==> src/rtl/snl_pkg.sv <==
// Shared constants, types and the snake/ladder table for the two-player
// snakes and ladders game core.
package snl_pkg;

  localparam int unsigned POS_W    = 7;
  localparam int unsigned SUM_W    = 8;
  localparam int unsigned DICE_W   = 3;
  localparam int unsigned WIN_POS  = 100;
  localparam int unsigned DICE_MAX = 6;
  localparam int unsigned N_JUMPS  = 16;

  typedef logic [POS_W-1:0] pos_t;

  typedef enum logic {
    PLAYER_2 = 1'b0,
    PLAYER_1 = 1'b1
  } player_e;

  // Ladders first, then snakes; no destination is also a source.
  localparam pos_t JUMP_SRC [N_JUMPS] = '{
    7'd4,  7'd9,  7'd20, 7'd28, 7'd40, 7'd51, 7'd63, 7'd71,
    7'd17, 7'd54, 7'd62, 7'd64, 7'd87, 7'd93, 7'd95, 7'd99
  };

  localparam pos_t JUMP_DST [N_JUMPS] = '{
    7'd14, 7'd31, 7'd38, 7'd84, 7'd59, 7'd67, 7'd81, 7'd91,
    7'd7,  7'd34, 7'd19, 7'd60, 7'd24, 7'd73, 7'd75, 7'd78
  };

  function automatic pos_t board_map(input pos_t square);
    pos_t result;
    result = square;
    for (int unsigned i = 0; i < N_JUMPS; i++) begin
      if (square == JUMP_SRC[i]) result = JUMP_DST[i];
    end
    return result;
  endfunction

endpackage

==> src/rtl/snl_board_map.sv <==
// Combinational square remap: applies a single snake or ladder, if any.
module snl_board_map
  import snl_pkg::*;
(
  input  logic [POS_W-1:0] square,
  output logic [POS_W-1:0] mapped_c
);

  always_comb mapped_c = board_map(square);

endmodule

==> src/rtl/snakes_and_ladders_game.sv <==
// Two-player snakes and ladders core: free-running dice, roll edge detect,
// exact-landing moves with board remap, and a win freeze.
module snakes_and_ladders_game
  import snl_pkg::*;
(
  input  logic              clk,
  input  logic              reset,
  input  logic              roll,
  input  logic              player_switch,
  output logic [POS_W-1:0]  position1,
  output logic [POS_W-1:0]  position2,
  output logic              win1,
  output logic              win2,
  output logic [DICE_W-1:0] dice
);

  logic              roll_q;
  logic              frozen;
  logic              move_en;
  player_e           player;
  logic [POS_W-1:0]  cur_pos;
  logic [SUM_W-1:0]  sum;
  logic [POS_W-1:0]  mapped;
  logic [POS_W-1:0]  pos1_d;
  logic [POS_W-1:0]  pos2_d;
  logic [DICE_W-1:0] dice_d;

  assign win1 = (position1 == POS_W'(WIN_POS));
  assign win2 = (position2 == POS_W'(WIN_POS));

  // Candidate move for the selected player; overshooting the last square is a no-op.
  always_comb begin
    player  = player_e'(player_switch);
    cur_pos = (player == PLAYER_1) ? position1 : position2;
    sum     = SUM_W'(cur_pos) + SUM_W'(dice);
    frozen  = win1 | win2;
    move_en = roll & ~roll_q & ~frozen & (sum <= SUM_W'(WIN_POS));
  end

  snl_board_map u_board_map (
    .square   (sum[POS_W-1:0]),
    .mapped_c (mapped)
  );

  always_comb begin
    pos1_d = position1;
    pos2_d = position2;
    dice_d = (dice == DICE_W'(DICE_MAX)) ? DICE_W'(1) : dice + DICE_W'(1);
    if (move_en) begin
      if (player == PLAYER_1) pos1_d = mapped;
      else                    pos2_d = mapped;
    end
  end

  always_ff @(posedge clk or posedge reset) begin
    if (reset) begin
      position1 <= '0;
      position2 <= '0;
      dice      <= DICE_W'(1);
      roll_q    <= 1'b0;
    end else begin
      position1 <= pos1_d;
      position2 <= pos2_d;
      dice      <= dice_d;
      roll_q    <= roll;
    end
  end

endmodule

==> config.mk <==
export PLATFORM = ihp-sg13g2
export DESIGN_NAME = snakes_and_ladders_game
export DESIGN_NICKNAME = d
export VERILOG_FILES = /design/src/rtl/snl_pkg.sv /design/src/rtl/snl_board_map.sv /design/src/rtl/snakes_and_ladders_game.sv
export SDC_FILE = /design/constraint.sdc
export NUM_CORES = 1
export LEC_CHECK = 0
export BUFFER_PORTS_ARGS = -buffer_cell sg13g2_buf_2
export CAP_MARGIN = 20
export CORE_UTILIZATION = 55
export CTS_CLUSTER_SIZE = 5
export DETAILED_ROUTE_END_ITERATION = 6
export PLACE_DENSITY = 0.82
export SLEW_MARGIN = 5
export SYNTH_ARGS = -nofsm -noshare
export SYNTH_HDL_FRONTEND = slang
export SYNTH_SLANG_ARGS = --single-unit
==> constraint.sdc <==
create_clock -name clk -period 1.84 [get_ports clk]
set_input_delay 0.184 -clock clk [delete_from_list [all_inputs] [get_ports clk]]
set_output_delay 0.184 -clock clk [all_outputs]
set_load 0.1 [all_outputs]
## After elaboration in Yosys (flattened, before gate mapping)

Cells that the tools add are included.
Widths: inputs -> output; s select.

- Register bits: 18
- Input port bits: 4
- Output and inout port bits: 19
- Word-level logic and storage cells: 53

- Add/sub/neg operators: 2
- Magnitude comparators: 1
- Equality and inequality tests: 19
- Mux-type cells: 18
- Bitwise operators: 7
- Reductions and logical operators: 2

Operators with widths:

| kind | number |
|---|---|
| $mux 7 | 17 |
| $eq 7x7->1 const B | 8 |
| $eq 7x6->1 const B | 5 |
| $eq 7x5->1 const B | 3 |
| $add 7x3->8 | 1 |
| $le 8x7->1 const B | 1 |
| $eq 7x3->1 const B | 1 |
| $eq 7x4->1 const B | 1 |
| $reduce_and 2->1 | 2 |
| $add 3x1->3 const B | 1 |
| $and 1x1->1 | 3 |
| $eq 3x3->1 const B | 1 |
| $mux 3 | 1 |
| $not 1->1 | 3 |
| $or 1x1->1 | 1 |

## Longest topological paths before layout

Gate-level depths: netlist of run 1.

- Depth after elaboration: 19
- Depth in mapped cells: 12
- Depth with buffers taken out: 8

## By module

A second synthesis of run 1 with hierarchy kept.

- Cells, all modules: 225
- Area, all modules: 3227.6 um^2

Modules (own cells, without submodules):

| module | times used | cells each | area an instance (um^2) | sequential area each (um^2) |
|---|---|---|---|---|
| snakes_and_ladders_game | 1 | 131 | 2235.2 | 881.8 |
| snl_board_map | 1 | 94 | 992.4 | 0.0 |

## Worst setup path before layout of run 1

Ideal clock, no wire load.

- Path kind: register to register
- From: register position1[3]
- To: register position2[3]
- Library setup time: 0.127 ns
- Arrival: 2.688 ns
- Required time: 1.713 ns
- Path slack: -0.975 ns
- Stages on the path, launching flop included: 9
- Buffers on the path: 1
- Period minus slack after synthesis: 2.815 ns
- Path through: dfrbpq_1 > nor2_1 > nand3_1 > nor4_1 > nor4_1 > nand2b_1 > a21o_1 > buf_1 > mux2_1

- Elaborated cells on any way between the ends: 41
- Those cells by class: add/sub: 1; order compare: 1; eq/ne: 17; mux: 17; bitwise: 4; reduce/logical: 1

RTL lines:

| item | line | source |
|---|---|---|
| from (decl) | snakes_and_ladders_game.sv:10 | `output logic [POS_W-1:0] position1,` |
| from (signal assigned) | snakes_and_ladders_game.sv:62 | `position1 <= pos1_d;` |
| $eq 7x7->1 | snakes_and_ladders_game.sv:28 | `assign win1 = (position1 == POS_W'(WIN_POS));` |
| via win1 | snakes_and_ladders_game.sv:12 | `output logic win1,` |
| $or 1x1->1 | snakes_and_ladders_game.sv:36 | `frozen = win1 \| win2;` |
| $not 1->1 | snakes_and_ladders_game.sv:37 | `move_en = roll & ~roll_q & ~frozen & (sum <= SUM_W'(WIN_POS));` |
| $and 1x1->1 (2 in series) | snakes_and_ladders_game.sv:37 |  |
| $reduce_and 2->1 (no line) | -- |  |
| to (signal assigned) | snakes_and_ladders_game.sv:63 | `position2 <= pos2_d;` |
| to (decl) | snakes_and_ladders_game.sv:11 | `output logic [POS_W-1:0] position2,` |

The timed path passes the listed nets, and every way through them passes these cells.
A chain may end at the register's enable or synchronous reset.

## Final worst setup path of run 1

- From: register dice[0]
- To: register position1[5]

- Word-level cells in the longest chain between the ends: 18
- Elaborated cells on any way between the ends: 36
- Those cells by class: add/sub: 1; order compare: 1; eq/ne: 16; mux: 16; bitwise: 1; reduce/logical: 1

RTL lines:

| item | line | source |
|---|---|---|
| from (decl) | snakes_and_ladders_game.sv:14 | `output logic [DICE_W-1:0] dice` |
| from (signal assigned) | snakes_and_ladders_game.sv:64 | `dice <= dice_d;` |
| $add 7x3->8 (*) | snakes_and_ladders_game.sv:35 | `sum = SUM_W'(cur_pos) + SUM_W'(dice);` |
| $eq 7x3->1 | snl_pkg.sv:34 | `if (square == JUMP_SRC[i]) result = JUMP_DST[i];` |
| $mux 7 (16 in series) | snl_pkg.sv:34 |  |

Mark *: on every way between the ends. The rest lies on a longest branch, timed or not.

==> out/metrics.cfg, run 1 <==
[hold_path]
hp-class=in -> reg
whs_path_depth=1

[power]
peakVddDrop_v=0.005131
p_leak_uw=0.1443
p_per_area_nw_per_um2=647.3

[sta]
setup_violations=10
drv_fanout=0
hold_slack_ps=95.78
grt_setup_unrepaired=true
min_period_ps=1882
finalWorstSetupSlack_ps=-41.82
tightest_slew_ps=309.7
max_freq_mhz=531.4
skew_ps=4.110
slew_viol_final=0
fin_crit_sh_pct=102.3
hold_viol_final=0
relSlewSlack_pct=87.65
fin_setup_tns_ps=-157.6

[place]
hpwl_mm=7.659
placed_area_um2=4396
finalWeightedCongestion=0.4799
portBuffers=22

[logic_synthesis]
synth_top_cell_by_area=dfrbpq_1
synth_cells=287
synth_top_area_share_pct=23.88
postSynthAreaPerCell_um2=12.87
yosysSeqAreaShare_pct=23.88
synth.distinct_cells=30
ys_ff_latch=18
syn_area_um2=3692
synth_warnings=1
synthesis.nets=291
synthTopCellsByArea=dfrbpq_1, mux2_1, o21ai_1

[worst_setup_path]
endpoint_kind=register
cp_common_cell=a221oi_1
cp_cell_sequence=nor2b_1, a221oi_1, buf_1, or4_1, nand4_1, a221oi_1, buf_2, buf_1, a221oi_1, o21ai_1, o21ai_1
crit_path_max_fanout=7
arrival_ps=1940
endpoint=position1[5]$_DFFE_PP0P_
rr_startpoint=dice[0]$_DFF_PP1_
critPathLaunch=dice[0]$_DFF_PP1_
cp-start-kind=register
r2r_slack_ps=-40
crit_slowest_cell=a221oi_1
critical_path.max_stage_delay_ps=280
timing.rr.end=position1[5]$_DFFE_PP0P_
crit_type=reg -> reg
r2r_cells=11
crit_required_ps=1900

[route]
wl_per_cell_um=25.30
vias=2679
drc=0
wl_mm=9.791
metal2Wirelength_mm=4.747
drt_first_pass_iters=5
ant_nets=0
wl_metal4_um=982
avgViaCountPerCell=6.922
drt_iter0_markers=298
routed-wl-metal3_mm=3.994

[grt]
top_usage_layer=Metal2
grt.total_usage_pct=9.302
grt_max_degree=9
grt_pass1_vias=2450
antenna_found_initial=0
grt_pass1_wl_mm=14.83
grt-ovfl-total=0
use_metal4_pct=0.5909
use_metal3_pct=13.47
grt_util_metal2_pct=24.71

[clocking]
insertion_delay_ps=190
numCtsBuffers=5
htree_levels=2
clkTransAtPathRegs_ps=40
cts_tree=built
max-clock-path-buffers=2
cts.sinks=18
cts_hold_buf=0
root_buffer=buf_4

[floorplanning]
die_area_um2=13670
io_pins=23
die_w_um=116.9
initial_core_util_pct=57.00
fp.coreArea_um2=6477
row_count=21
fp.dieH_um=116.9
n_tap_cell=0

[run_status]
status=finished with violations
violations=setup timing

[job]
cap_violations=0

[layout]
nets=390
diodes=0
final_area_um2=4634
layout-drive-gt1-share_pct=18.35
postLayoutCoreUtil_pct=71.54
area_growth_pct=25.50

==> registers in the layout (all words and copies together), names as in the netlist <==
| signal | cells |
|---|---|
| position1 | 7 |
| position2 | 7 |
| dice | 3 |
| roll_q | 1 |
==> critical path: cells and delay by family (launching register included) <==
kind	cells	cell delay [ps]
AO/OA/AOI/OAI	5	860
AND/OR/NAND/NOR	3	290
flip-flops	1	240
buffers and inverters	3	380
==> timing repair <==
item,CTS,global route
resized for setup,1,14
hold endpoints to repair,0,0
setup buffers,0,13
endpoints found under the setup margin,3,14
pin swaps,1,13
==> how the worst min path moves through the flow <==
| stage | endpoint | slack (ps) | start |
|---|---|---|---|
| 2_1_floorplan | roll_q$_DFF_PP0_ | 220 | roll |
| 3_3_place_gp | roll_q$_DFF_PP0_ | 280 | roll |
| 3_5_place_dp | roll_q$_DFF_PP0_ | 290 | roll |
| 4_1_cts | roll_q$_DFF_PP0_ | 90 | roll |
| 5_1_grt | roll_q$_DFF_PP0_ | 80 | roll |
| 6_report | roll_q$_DFF_PP0_ | 100 | roll |
==> layer usage <==
metal,vias up,part of all wire (%)
Metal1,1259,-
Metal2,1221,48
Metal3,188,41
Metal4,11,10
Metal5,-,0.67
==> logic make-up after synthesis <==
kind of cell | Yosys count | synth area share [%]
simple gates | 147 | 36.71
compound gates | 64 | 18.81
xor+xnor | 10 | 3.932
buf+inv | 25 | 5.357
flops | 18 | 23.88
mux | 23 | 11.30
==> cell type report <==
type / instances / area [um2]
Multi-Input combinational cell: 244 / 2667
Inverter: 13 / 70.76
Fill cell: 314 / 1843
Clock buffer: 6 / 79.83
Timing Repair Buffer: 104 / 898.1
Clock inverter: 2 / 10.89
Sequential cell: 18 / 907.2
==> stage by stage <==
step | std cells | power, uW | setup WS [ps]
CTS | 374 | 2923 | 24.61
global placement | 366 | 2676 | -32.97
global route | 387 | 3168 | -145.0
floorplan | 287 | 2156 | -127.4
detailed placement | 366 | 2713 | -52.46
finish | 387 | 2999 | -41.82
==> Yosys cell counts <==
cell type / n
dfrbpq_1: 18
buf_4: 1
o21ai_1: 26
nor2b_2: 1
a21oi_2: 1
mux2_1: 23
buf_1: 9
a22oi_1: 8
xnor2_1: 7
buf_8: 2
a21o_1: 8
nand3b_1: 10
nand2_1: 23
and2_1: 10
nand2b_1: 16
nand3_1: 13
or4_1: 3
or3_1: 2
a221oi_1: 12
nor3_1: 8
xor2_1: 3
nor2_1: 24
a21oi_1: 9
or2_1: 7
nor4_1: 7
nor2b_1: 12
and3_1: 2
inv_1: 13
and4_1: 2
nand4_1: 7
==> power by group <==
| group | total [uW] | internal [uW] | switching [uW] |
|---|---|---|---|
| Clock | 204 | 109 | 94.9 |
| Sequential | 850 | 725 | 125 |
| Combinational | 1950 | 678 | 1270 |
==> layout by cell type, fill, tap and decap left out <==
cell type and count:
a21o_1 6, a21o_2 2, a21oi_1 9, a21oi_2 1
a221oi_1 12, a22oi_1 8, and2_1 10, and3_1 2
and4_1 2, buf_1 66, buf_2 34, buf_4 5
buf_8 5, dfrbpq_1 4, dfrbpq_2 14, inv_1 15
mux2_1 22, mux2_2 1, nand2_1 22, nand2_2 1
nand2b_1 13, nand2b_2 3, nand3_1 13, nand3b_1 10
nand4_1 7, nor2_1 22, nor2_2 2, nor2b_1 12
nor2b_2 1, nor3_1 8, nor4_1 5, nor4_2 2
o21ai_1 26, or2_1 7, or3_1 2, or4_1 3
xnor2_1 7, xor2_1 3
(Power assumes the default switching activity.)
==> inputs of run 2 (changes only) <==
--- a/config.mk
+++ b/config.mk
@@ -7,10 +7,10 @@
 export LEC_CHECK = 0
 export BUFFER_PORTS_ARGS = -buffer_cell sg13g2_buf_2
 export CAP_MARGIN = 20
-export CORE_UTILIZATION = 55
+export CORE_UTILIZATION = 60
 export CTS_CLUSTER_SIZE = 5
 export DETAILED_ROUTE_END_ITERATION = 6
-export PLACE_DENSITY = 0.82
+export PLACE_DENSITY = 0.85
 export SLEW_MARGIN = 5
 export SYNTH_ARGS = -nofsm -noshare
 export SYNTH_HDL_FRONTEND = slang
==> constraint.sdc (replaced) <==
create_clock -name clk -period 1.95 [get_ports clk]
set_input_delay 0.195 -clock clk [delete_from_list [all_inputs] [get_ports clk]]
set_output_delay 0.195 -clock clk [all_outputs]
set_load 0.1 [all_outputs]
==> out/metrics.cfg, run 2 (same netlist as run 1, synthesis figures left out) <==
[floorplanning]
initial_core_util_pct=62.81  ; +5.8 points
row_count=20  ; -4.8%
fp.dieH_um=113.4  ; -3.0%
io_pins=23  ; unchanged
n_tap_cell=0  ; unchanged
fp.coreArea_um2=5879  ; -9.2%
die_area_um2=12870  ; -5.9%
die_w_um=113.4  ; -3.0%

[worst_setup_path]
r2r_cells=10  ; -1
crit_type=reg -> reg
timing.rr.end=position2[2]$_DFFE_PP0P_
cp_top_family=simple AND/OR/NAND/NOR gates
rr_startpoint=dice[0]$_DFF_PP1_
critical_path.max_stage_delay_ps=270  ; about the same
cp_cell_sequence=nand2b_2, a22oi_1, nor2b_2, buf_2, mux2_1, nor4_1, a21o_1, a221oi_1, buf_2, o21ai_1
arrival_ps=1910  ; -30 ps
crit_path_max_fanout=8  ; +1
critPathLaunch=dice[0]$_DFF_PP1_
crit_buf_inv=2  ; -1
r2r_slack_ps=100  ; +140 ps
endpoint_kind=register
endpoint=position2[2]$_DFFE_PP0P_
crit_slowest_cell=nor4_1
cp_common_cell=buf_2
crit_required_ps=2010  ; +110 ps
cp.depth=10  ; -1
cp-start-kind=register

[run_status]
status=complete, no violations

[layout]
postLayoutCoreUtil_pct=73.30  ; +1.8 points
reg_top3=position1: 7 flops, position2: 7 flops, dice: 3 flops
nets=358  ; -8.2%
regArea_um2=901.8  ; -0.60%
layout_commonest_cell=buf_1
layout-drive-gt1-share_pct=17.46  ; -0.88 points
area_growth_pct=16.71
diodes=0  ; unchanged
multi_input_area_um2=2660  ; -0.27%
nFillCells=317  ; +0.96%
final_area_um2=4309  ; -7.0%
final_cell_mix=buf_1, buf_2, o21ai_1

[place]
portBuffers=22  ; unchanged
placed_area_um2=4126  ; -6.1%
finalWeightedCongestion=0.5623  ; +17%
hpwl_mm=7.084  ; -7.5%

[sta]
max_freq_mhz=539.9  ; +1.6%
slew_viol_final=0  ; unchanged
tightest_slew_ps=286.0  ; -23.67 ps
hold_viol_final=0  ; unchanged
skew_ps=6.472  ; +2.362 ps
fin_crit_sh_pct=94.99  ; -7.3 points
min_period_ps=1852  ; -29.55 ps
setup_violations=0  ; -10
relSlewSlack_pct=88.59  ; +0.94 points
hold_slack_ps=105.3  ; +9.517 ps
drv_fanout=0  ; unchanged

[route]
drt_first_pass_iters=4  ; -1
ant_nets=0  ; unchanged
vias=2397  ; -11%
highest_layer=Metal5
avgViaCountPerCell=6.752  ; -2.5%
wl_per_cell_um=25.23  ; -0.29%
wl_metal4_um=762  ; -22%
drc=0  ; unchanged
drt_iter0_markers=237  ; -20%
routed-wl-metal3_mm=3.922  ; -1.8%
metal2Wirelength_mm=4.226  ; -11%
wl_mm=8.955  ; -8.5%

[grt]
grt-ovfl-total=0  ; unchanged
grt_pass1_vias=2277  ; -7.1%
grt_max_degree=9  ; unchanged
antenna_found_initial=0  ; unchanged
grt.total_usage_pct=9.621  ; +0.32 points
grt_pass1_wl_mm=13.88  ; -6.4%

[clocking]
numCtsBuffers=5  ; unchanged
htree_levels=2  ; unchanged
cts_hold_buf=0  ; unchanged
max-clock-path-buffers=2  ; unchanged
clkTransAtPathRegs_ps=40  ; about the same
cts.sinks=18  ; unchanged
insertion_delay_ps=190  ; about the same
cts_tree=built
root_buffer=buf_4

[power]
p_per_area_nw_per_um2=631.4  ; -2.5%
p_leak_uw=0.1147  ; -21%
peakVddDrop_v=0.003787  ; -26%

[hold_path]
hp-class=in -> reg

[job]
cap_violations=0  ; unchanged

[run 2: changes by cell type in the layout (fill, tap and decap cells not counted), sizes merged]
cell	before	now
buf	110	78
[run 2: layer usage]
layer   up-vias  GRT usage, %
Metal4        2        0.4142
Metal5        -             0
Metal2     1072         23.76
Metal3      137         15.33
Metal1     1186             -
[run 2: how the worst min path moves through the flow]
stage	end	cells past startpoint	startpoint	slack (ps)
2_1_floorplan	roll_q$_DFF_PP0_	0	roll	230
3_3_place_gp	roll_q$_DFF_PP0_	1	roll	290
3_5_place_dp	roll_q$_DFF_PP0_	1	roll	290
4_1_cts	roll_q$_DFF_PP0_	1	roll	100
5_1_grt	roll_q$_DFF_PP0_	1	roll	90
6_report	roll_q$_DFF_PP0_	1	roll	110
[run 2: area by class of cell]
| class | instances | area share [%] |
|---|---|---|
| clock inverter | 2 | 0.2526 |
| inverter | 13 | 1.642 |
| multi-input combinational | 244 | 61.73 |
| timing repair buffer | 72 | 13.60 |
| clock buffer | 6 | 1.853 |
| sequential | 18 | 20.93 |
[run 2: power breakdown]
group          switching (uW)  internal (uW)
sequential                134            683
clock                    88.1            103
combinational            1150            565
[run 2: repair_timing]
item / in CTS / in global routing
resized for setup: 0 / 9
setup buffers: 0 / 8
setup endpoints to repair: 0 / 14
[run 2: stage by stage]
step                instances  power [uW]  worst slack [ps]  setup TNS [ps]
floorplan                 287        2032            -17.42          -36.15
global placement          339        2446             45.82               0
detailed placement        339        2469            -66.33          -109.3
CTS                       347        2668             36.65               0
global route              355        2886            -14.31          -34.19
finish                    355        2721             97.73               0
==> inputs of run 3 (changes only) <==
--- a/config.mk
+++ b/config.mk
@@ -5,9 +5,11 @@
 export SDC_FILE = /design/constraint.sdc
 export NUM_CORES = 1
 export LEC_CHECK = 0
+export ABC_AREA = 1
 export BUFFER_PORTS_ARGS = -buffer_cell sg13g2_buf_2
 export CAP_MARGIN = 20
-export CORE_UTILIZATION = 60
+export CORE_MARGIN = 18
+export CORE_UTILIZATION = 58
 export CTS_CLUSTER_SIZE = 5
 export DETAILED_ROUTE_END_ITERATION = 6
 export PLACE_DENSITY = 0.85
==> constraint.sdc (replaced) <==
create_clock -name clk -period 2.05 [get_ports clk]
set_input_delay 0.205 -clock clk [delete_from_list [all_inputs] [get_ports clk]]
set_output_delay 0.205 -clock clk [all_outputs]
set_load 0.1 [all_outputs]
==> out/metrics.cfg, run 3 <==
[floorplanning]
n_tap_cell=0  ; unchanged
row_count=17  ; -15%
initial_core_util_pct=60.36  ; -2.5 points
fp.dieH_um=102.6  ; -9.6%
fp.coreArea_um2=4257  ; -28%
io_pins=23  ; unchanged
die_area_um2=10520  ; -18%
die_w_um=102.6  ; -9.6%

[route]
drc=0  ; unchanged
avgViaCountPerCell=5.889  ; -13%
vias=1484  ; -38%
wl_per_cell_um=21.16  ; -16%
drt_iter0_markers=116  ; -51%
wl_metal4_um=347  ; -54%
routed-wl-metal3_mm=2.196  ; -44%
wl_mm=5.333  ; -40%
drt_first_pass_iters=4  ; unchanged
ant_nets=0  ; unchanged
metal2Wirelength_mm=2.770  ; -34%

[layout]
nFillCells=230  ; -27%
area_growth_pct=13.98
final_area_um2=2928  ; -32%
diodes=0  ; unchanged
layout_commonest_cell=nand2_1
final_cell_mix=nand2_1, buf_2, inv_1
reg_top3=position1: 7 flops, position2: 7 flops, dice: 3 flops
nets=256  ; -28%
layout-drive-gt1-share_pct=21.83  ; +4.4 points
final_cells=252  ; -29%

[logic_synthesis]
synth_top_cell_by_area=dfrbpq_1
synthTopCellsByArea=dfrbpq_1, nand2_1, nor2_1
synthesis.nets=211  ; -27%
syn_area_um2=2569  ; -30%
postSynthAreaPerCell_um2=12.41  ; -3.5%
synth.most_common_cell=nand2_1
ys_ff_latch=18  ; unchanged
synth.top_cells.by_count=nand2_1, inv_1, nor2_1
yosysSeqAreaShare_pct=34.32  ; +10 points
synth_cells=207  ; -28%
synthFlopType=dfrbpq_1
synth_warnings=1  ; unchanged
synth.distinct_cells=28  ; -6.7%
synth_top_area_share_pct=34.32  ; +10 points

[clocking]
insertion_delay_ps=190  ; about the same
numCtsBuffers=5  ; unchanged
max-clock-path-buffers=2  ; unchanged
clkTransAtPathRegs_ps=60  ; +20 ps
cts_tree=built
root_buffer=buf_2
cts.sinks=18  ; unchanged
htree_levels=2  ; unchanged

[sta]
slew_viol_final=0  ; unchanged
finalWorstSetupSlack_ps=178.4  ; +80.70 ps
max_freq_mhz=534.3  ; -1.0%
drv_fanout=0  ; unchanged
setup_violations=0  ; unchanged
grt_setup_unrepaired=false
fin_setup_tns_ps=0  ; unchanged
min_period_ps=1872  ; +19.30 ps
relSlewSlack_pct=89.97  ; +1.4 points
skew_ps=12.70  ; +6.231 ps
hold_viol_final=0  ; unchanged
fin_crit_sh_pct=91.30  ; -3.7 points
tightest_slew_ps=251.4  ; -34.61 ps

[hold_path]
hp-class=in -> reg
hp-start=roll

[grt]
use_metal3_pct=10.62  ; -4.7 points
grt-ovfl-total=0  ; unchanged
top_usage_layer=Metal2
grt_max_degree=9  ; unchanged
grt_pass1_vias=1424  ; -37%
antenna_found_initial=0  ; unchanged
grt_pass1_wl_mm=8.366  ; -40%
use_metal4_pct=0.2796  ; -0.13 points
grt.total_usage_pct=7.092  ; -2.5 points
grt_util_metal2_pct=18.59  ; -5.2 points

[worst_setup_path]
crit_type=reg -> reg
cp-start-kind=register
critPathLaunch=dice[1]$_DFF_PP0_
crit_required_ps=2100  ; +90 ps
rr_startpoint=dice[1]$_DFF_PP0_
crit_path_max_fanout=4  ; -4
r2r_slack_ps=180  ; +80 ps
arrival_ps=1930  ; +20 ps
endpoint_kind=register

[power]
power_frac_seq_pct=34.6  ; +4.6 points
intPower_uw=1016  ; -25%
peakVddDrop_v=0.004958  ; +31%
p_per_area_nw_per_um2=709.3  ; +12%
p_leak_uw=0.09608  ; -16%
swShare_pct=51.06  ; +0.73 points
pwr-share-comb_pct=59.3  ; -3.6 points
p_clk_share_pct=6.1  ; -0.9 points
power.switching_uw=1061  ; -23%

[place]
place_ws_ps=4.656  ; +70.98 ps
finalWeightedCongestion=0.5012  ; -11%
placed_cells=239  ; -29%
hpwl_mm=4.311  ; -39%
placed_area_um2=2814  ; -32%
portBuffers=22  ; unchanged

[job]
cap_violations=0  ; unchanged

[run_status]
status=complete, no violations

## run 3: cell types whose count changed after synthesis, sizes merged, moves of 12 or more
cell	previous run	this run
nand2	23	58
nand2b	16	2
inv	13	27
mux2	23	5
o21ai	26	10
a221oi	12	0
## run 3: routing by layer
layer | up-vias | share of wire, %
Metal1 | 778 | -
Metal2 | 652 | 52
Metal3 | 52 | 41
Metal4 | 2 | 6.5
Metal5 | - | 0.34
## run 3: path summary, 6_finish.rpt
kind	end	cells after the start
setup / recovery	position2[3]$_DFFE_PP0P_	16
hold / removal	roll_q$_DFF_PP0_	1
setup reg to reg	position2[3]$_DFFE_PP0P_	16
hold reg to reg	dice[1]$_DFF_PP0_	1
max in group asynchronous	position1[5]$_DFFE_PP0P_	3
min in group asynchronous	position2[2]$_DFFE_PP0P_	2
## run 3: cells by family (layout without fill, tap and decap cells)
| logic type | Yosys count | in the layout | synth area share, % |
|---|---|---|---|
| compound gates | 27 | 27 | 10.24 |
| xor+xnor | 3 | 3 | 1.695 |
| buf+inv | 30 | 75 | 8.757 |
| flops | 18 | 18 | 34.32 |
| mux | 5 | 5 | 3.602 |
| simple gates | 124 | 124 | 41.38 |
## run 3: cell type report
class,count,area [um2],area share [%]
clock buffer,5,45.36,1.549
sequential,18,881.8,30.11
timing repair buffer,41,348.4,11.90
inverter,27,154.2,5.266
multi-input combinational,159,1488,50.81
clock inverter,2,10.89,0.3717
## run 3: per-stage QoR
stage / util (%) / hold slack (ps) / power [uW]
floorplan: - / 237.2 / 1647
global placement: 66.11 / 296.5 / 1917
detailed placement: 66.11 / 300.4 / 1926
CTS: 67.43 / 111.0 / 2053
global route: 68.80 / 92.30 / 2206
finish: 68.80 / 116.4 / 2077
## run 3: power by group through the flow
stage	combinational, uW	sequential [uW]	clock, uW
6_report	1230	718	127
5_1_grt	1330	730	147
4_1_cts	1200	720	130
3_5_place_dp	1200	727	0
3_3_place_gp	1190	724	0
2_1_floorplan	537	1110	0
## run 3: repair_timing
| item | CTS | global route |
|---|---|---|
| resized for setup | 0 | 2 |
| hold buffers | 0 | 0 |
| setup endpoints to repair | 0 | 12 |
| setup buffers | 0 | 6 |
## run 3: worst max-delay path, cell delays in order, from the launching register on
cell	delay, ps
dfrbpq_1	210
inv_1	100
nand3_1	150
a21oi_2	140
a21oi_2	90
xnor2_1	180
nand2_2	120
nor2_2	70
buf_1	120
nand4_1	160
nand2_1	60
nand3_1	70
nand2_1	50
nand2_1	60
nand2_1	50
nand2_1	60
o21ai_1	50
